==> config.mk <==
export PLATFORM = asap7
export DESIGN_NAME = mem_port_arbiter
export DESIGN_NICKNAME = d
export VERILOG_FILES = /design/src/rtl/soc_pkg.sv /design/src/rtl/mem_port_arbiter.sv
export SDC_FILE = /design/constraint.sdc
export NUM_CORES = 1
export LEC_CHECK = 0
export ABC_AREA = 1
export BUFFER_PORTS_ARGS = -buffer_cell BUFx4_ASAP7_75t_R
export CAP_MARGIN = 20
export CORE_MARGIN = 3
export CORE_UTILIZATION = 37
export CORNER = WC
export CTS_CLUSTER_SIZE = 25
export DETAILED_ROUTE_END_ITERATION = 10
export HOLD_SLACK_MARGIN = 6.0
export PLACE_DENSITY = 0.84
export SLEW_MARGIN = 5
export SYNTH_ARGS = -nofsm -noshare
export SYNTH_HDL_FRONTEND = slang
export SYNTH_SLANG_ARGS = --single-unit
export TNS_END_PERCENT = 10
==> constraint.sdc <==
# times in ps, capacitances in fF
create_clock -name clk_i -period 540 [get_ports clk_i]
set_clock_uncertainty 10 [all_clocks]
set_input_delay 108 -clock clk_i [delete_from_list [all_inputs] [get_ports clk_i]]
set_output_delay 108 -clock clk_i [all_outputs]
set_load 3 [all_outputs]
==> src/rtl/soc_pkg.sv <==
// Shared SoC constants and the response-owner encoding used by the RAM port arbiter.
package soc_pkg;

  localparam int ADDR_W = 32;
  localparam int DATA_W = 32;

  typedef enum logic [1:0] {
    RSP_IDLE,
    RSP_M0,
    RSP_M1
  } rsp_owner_e;

endpackage

==> src/rtl/mem_port_arbiter.sv <==
// Shares the single-port unified RAM between the instruction-fetch master (M0)
// and the load/store master (M1). M1 has priority. A saturating starvation
// counter hands M0 one grant after STARVE_LIMIT back-to-back denials. The owner
// of each 1-cycle-latency read is remembered so the response reaches the right
// master.
module mem_port_arbiter
  import soc_pkg::*;
#(
  parameter int ADDR_W       = soc_pkg::ADDR_W,
  parameter int DATA_W       = soc_pkg::DATA_W,
  parameter int STARVE_LIMIT = 4
) (
  input  logic                clk_i,
  input  logic                rst_n_i,

  input  logic                m0_req_i,
  input  logic [ADDR_W-1:0]   m0_addr_i,
  output logic                m0_gnt_o,
  output logic                m0_rvalid_o,
  output logic [DATA_W-1:0]   m0_rdata_o,

  input  logic                m1_req_i,
  input  logic                m1_we_i,
  input  logic [DATA_W/8-1:0] m1_be_i,
  input  logic [ADDR_W-1:0]   m1_addr_i,
  input  logic [DATA_W-1:0]   m1_wdata_i,
  output logic                m1_gnt_o,
  output logic                m1_rvalid_o,
  output logic [DATA_W-1:0]   m1_rdata_o,

  output logic                mem_req_o,
  output logic                mem_we_o,
  output logic [DATA_W/8-1:0] mem_be_o,
  output logic [ADDR_W-1:0]   mem_addr_o,
  output logic [DATA_W-1:0]   mem_wdata_o,
  input  logic [DATA_W-1:0]   mem_rdata_i,
  input  logic                mem_ready_i
);

  localparam logic [3:0] LIMIT = 4'(STARVE_LIMIT);

  rsp_owner_e r_rsp;
  rsp_owner_e w_rsp_next;
  logic [3:0] r_starve;
  logic       r_we;

  logic       w_ready;
  logic       w_force_m0;
  logic       w_m0_gnt;
  logic       w_m1_gnt;

  // Grants are suppressed while reset is asserted so nothing reaches the RAM
  // even though the masters may already be requesting.
  assign w_ready    = rst_n_i & mem_ready_i;
  assign w_force_m0 = m0_req_i & (r_starve == LIMIT);
  assign w_m0_gnt   = w_ready & (w_force_m0 | (m0_req_i & ~m1_req_i));
  assign w_m1_gnt   = w_ready & ~w_force_m0 & m1_req_i;

  assign m0_gnt_o = w_m0_gnt;
  assign m1_gnt_o = w_m1_gnt;

  // Response owner and write flag advance every cycle; a reset drops any pending response.
  always_ff @(posedge clk_i or negedge rst_n_i) begin
    if (!rst_n_i) begin
      r_rsp <= RSP_IDLE;
      r_we  <= 1'b0;
    end else begin
      r_rsp <= w_rsp_next;
      r_we  <= w_m1_gnt & m1_we_i;
    end
  end

  // Starvation counter: counts consecutive cycles M0 asks but is not served, stalls included.
  always_ff @(posedge clk_i or negedge rst_n_i) begin
    if (!rst_n_i) begin
      r_starve <= 4'd0;
    end else if (m0_req_i && !w_m0_gnt) begin
      if (r_starve != LIMIT) begin
        r_starve <= r_starve + 4'd1;
      end
    end else begin
      r_starve <= 4'd0;
    end
  end

  // RAM mux, next response owner, and response steering back to the masters.
  always_comb begin
    w_rsp_next  = RSP_IDLE;
    mem_req_o   = 1'b0;
    mem_we_o    = 1'b0;
    mem_be_o    = '0;
    mem_addr_o  = '0;
    mem_wdata_o = '0;
    m0_rvalid_o = 1'b0;
    m0_rdata_o  = '0;
    m1_rvalid_o = 1'b0;
    m1_rdata_o  = '0;

    if (w_m0_gnt) begin
      w_rsp_next = RSP_M0;
      mem_req_o  = 1'b1;
      mem_be_o   = '1;
      mem_addr_o = m0_addr_i;
    end else if (w_m1_gnt) begin
      w_rsp_next  = RSP_M1;
      mem_req_o   = 1'b1;
      mem_we_o    = m1_we_i;
      mem_be_o    = m1_be_i;
      mem_addr_o  = m1_addr_i;
      mem_wdata_o = m1_wdata_i;
    end

    case (r_rsp)
      RSP_M0: begin
        m0_rvalid_o = 1'b1;
        m0_rdata_o  = mem_rdata_i;
      end
      RSP_M1: begin
        m1_rvalid_o = 1'b1;
        if (!r_we) begin
          m1_rdata_o = mem_rdata_i;
        end
      end
      default: begin
      end
    endcase
  end

endmodule

==> flow_summary_export.csv <==
group,metric,value,unit
place,place.gp.congestion,0.589,
clocking,cts_buffer_depth,2,
clocking,path_clk_slew,22,ps
timing,finalHoldViolations,0,
logic_synthesis,ys_top_cells_by_area,"NAND2x1 19%, AND3x1 19%, NAND3x1 18%, AND2x4 14%, DFFASRHQNx1 8.7%",
logic_synthesis,synth_cells,269,
place,post-dp-hpwl,1710,um
floorplan,start_util,0.390,
detailed_routing,antenna_left,0,
timing,setup_viol,0,
cells_and_area,finalInstanceArea,60.4,um^2
clocking,cts_tree,"built",
status,status,"finished clean",
timing,maxSlewViolCount,0,
floorplan,rows,32,
detailed_routing,vias_per_cell,5.93,
clocking,cts_root_buffer,"BUFx2",
clocking,cts_sinks,7,
detailed_routing,drcViolationCount,0,
worst_setup_path,crit_required,422,ps
clocking,h-tree-depth,1,
timing,fin_tns_setup,0,ps
detailed_routing,wl_per_cell,3.03,um
worst_setup_path,worstSetupStartpointType,"flip-flop",
cells_and_area,layout-drive-gt1-share,0.624,
floorplan,die_width,15.1,um
place,dp_slack,28.8,ps
timing,fin_crit,526,ps
cells_and_area,utilization,0.775,
timing,holdWs,46.0,ps
logic_synthesis,synth_warnings,1,
clocking,numCtsBuffers,3,
worst_setup_path,setup.worst_path.end_class,"output pin",
logic_synthesis,yosysTopAreaCellShare,0.190,
floorplan,io_pins,276,
power_and_ir_drop,p_leak,1160,nW
worst_setup_path,worst-path-max-fanout,20,
clocking,cts-hold-fix-buffers,0,
flow_run,cap_violations,0,
worst_setup_path,arrival,408,ps
grt,grt_pass1_vias,3587,
floorplan,die_area,227,um^2
grt,grt_pass1_wl,2510,um
grt,grt_max_degree,42,
cells_and_area,area_growth,98.8,%
detailed_routing,via_count,3644,
cells_and_area,fillCellCount,427,
detailed_routing,drt_iter0_drc,98,
detailed_routing,routed_wl,1870,um
logic_synthesis,synth_area_leader_cell,"NAND2x1",
place,numPortBuffers,275,
power_and_ir_drop,power_density,1460,nW/um^2
logic_synthesis,synth-seq-cells,7,
cells_and_area,fin_nets,690,
cells_and_area,n_antenna_cell,0,
worst_hold_path,min_path_type,"in2async",
logic_synthesis,synth-async-reset-ratio,1.00,
floorplan,core-area,77.9,um^2
power_and_ir_drop,ir_drop,534,uV
timing,min_period_over_period,0.974,
logic_synthesis,syn_area,30.4,um^2
timing,fin_ws,14.0,ps
logic_synthesis,synthDistinctLibCells,22,
cells_and_area,multi_input_area,24.1,um^2
clocking,clkLatencyLatePin,54,ps
timing,worst_slew_pin_slew,169,ps
worst_setup_path,critPathKind,"reg2out",
place,post_dp_cell_area,59.2,um^2
grt,grt-ovfl-total,0,
timing,relSlewSlack,0.470,
logic_synthesis,seq_area_frac_synth,0.0873,
logic_synthesis,avgSynthCellArea,0.113,um^2
floorplan,die_h,15.1,um
cells_and_area,seqCellArea,2.65,um^2
grt,gr-usage-all-layers,0.0936,
detailed_routing,drtPass1Iterations,4,
timing,fmax,1900,MHz
logic_synthesis,synth_flop_cell,"DFFASRHQNx1",
-- sequential cells by signal (all words and copies together) (netlist names) --
register,count
r_we,1
r_rsp,2
r_starve,4
-- critical path, stage by stage (launching register included) --
cell	delay [ps]
DFFASRHQNx1	105
NAND2x2	37
NOR2x1	27
AOI21x1	22
BUFx6f	35
BUFx6f	47
AND2x4	37
BUFx4	38
-- synthesized netlist by cell type, drive strengths merged (7+ instances only) --
cell type,n
BUF,27
DFFASRHQN,7
INV,12
AND2,35
AND3,65
NOR2,7
NAND2,68
OAI21,8
NAND3,34
-- kinds of logic (layout without fill, tap and decap cells) --
group	count (synthesis)	count (layout)	share of synthesized area
XOR/XNOR	2	2	0.0106
AO/OA/AOI/OAI	10	10	0.0374
buffers and inverters	39	315	0.118
other	1	7	0.00144
flip-flops	7	7	0.0873
AND/OR/NAND/NOR	210	210	0.746
-- placed cells by master (no fill, tap or decap), drive strengths merged --
cell and count:
DFFASRHQN 7, NAND2 68, AOI21 1, OR3 1, AND3 65, BUF 303
XOR2 1, NAND3 34, OAI21 8, AO21 1, INV 12, AND2 35
NOR2 7, XNOR2 1, TIEHI 7
-- report_power, final --
part | total [mW] | internal (mW) | switching (mW)
combinational | 0.0692 | 0.0380 | 0.0301
clock | 0.00992 | 0.00578 | 0.00413
sequential | 0.00873 | 0.00824 | 0.000478
total | 0.0879 | 0.0520 | 0.0347
-- cell type report --
class                           count  area share
Multi-Input combinational cell    222       0.399
Sequential cell                     7      0.0439
Inverter                           12     0.00942
Tap cell                           64      0.0309
Timing Repair Buffer              299       0.507
Tie cell                            7     0.00507
Clock buffer                        4     0.00483
-- per-layer routing --
layer,global-route usage,vias to the layer above,wire (um)
M1,-,1433,-
M2,0.132,1748,459
M3,0.145,350,669
M4,0.135,113,514
M5,0.0646,0,222
M6,0,0,0
M7,0,-,0
-- metrics by stage --
stage | power [mW] | instances
final | 0.0879 | 615
after global routing | 0.0915 | 615
after CTS | 0.0874 | 611
after detailed placement | 0.0774 | 607
after global placement | 0.0768 | 607
after floorplan | 0.0388 | 275
-- final timing paths --
path	start	endpoint	slack, ps	cells past startpoint
max in group asynchronous	rst_n_i	r_starve[1]$_DFFE_PN0P_	459	1
setup reg to reg	r_starve[2]$_DFFE_PN0P_	r_starve[0]$_DFFE_PN0P_	180	7
setup / recovery	r_starve[0]$_DFFE_PN0P_	mem_wdata_o[18]	14	7
hold reg to reg	r_starve[1]$_DFFE_PN0P_	r_starve[0]$_DFFE_PN0P_	136	5
hold / removal	rst_n_i	r_rsp[1]$_DFF_PN0_	46	1
min in group clk_i	m1_we_i	r_we$_DFF_PN0_	87	2
-- repair_timing --
action / CTS / global route
gates cloned: 0 / 2
hold endpoints to repair: 0 / 0
setup buffers: 0 / 2
endpoints found under the setup margin: 32 / 40
resized for setup: 5 / 14
pin swaps: 0 / 2
Note: power is estimated with default switching activity, not from simulation.
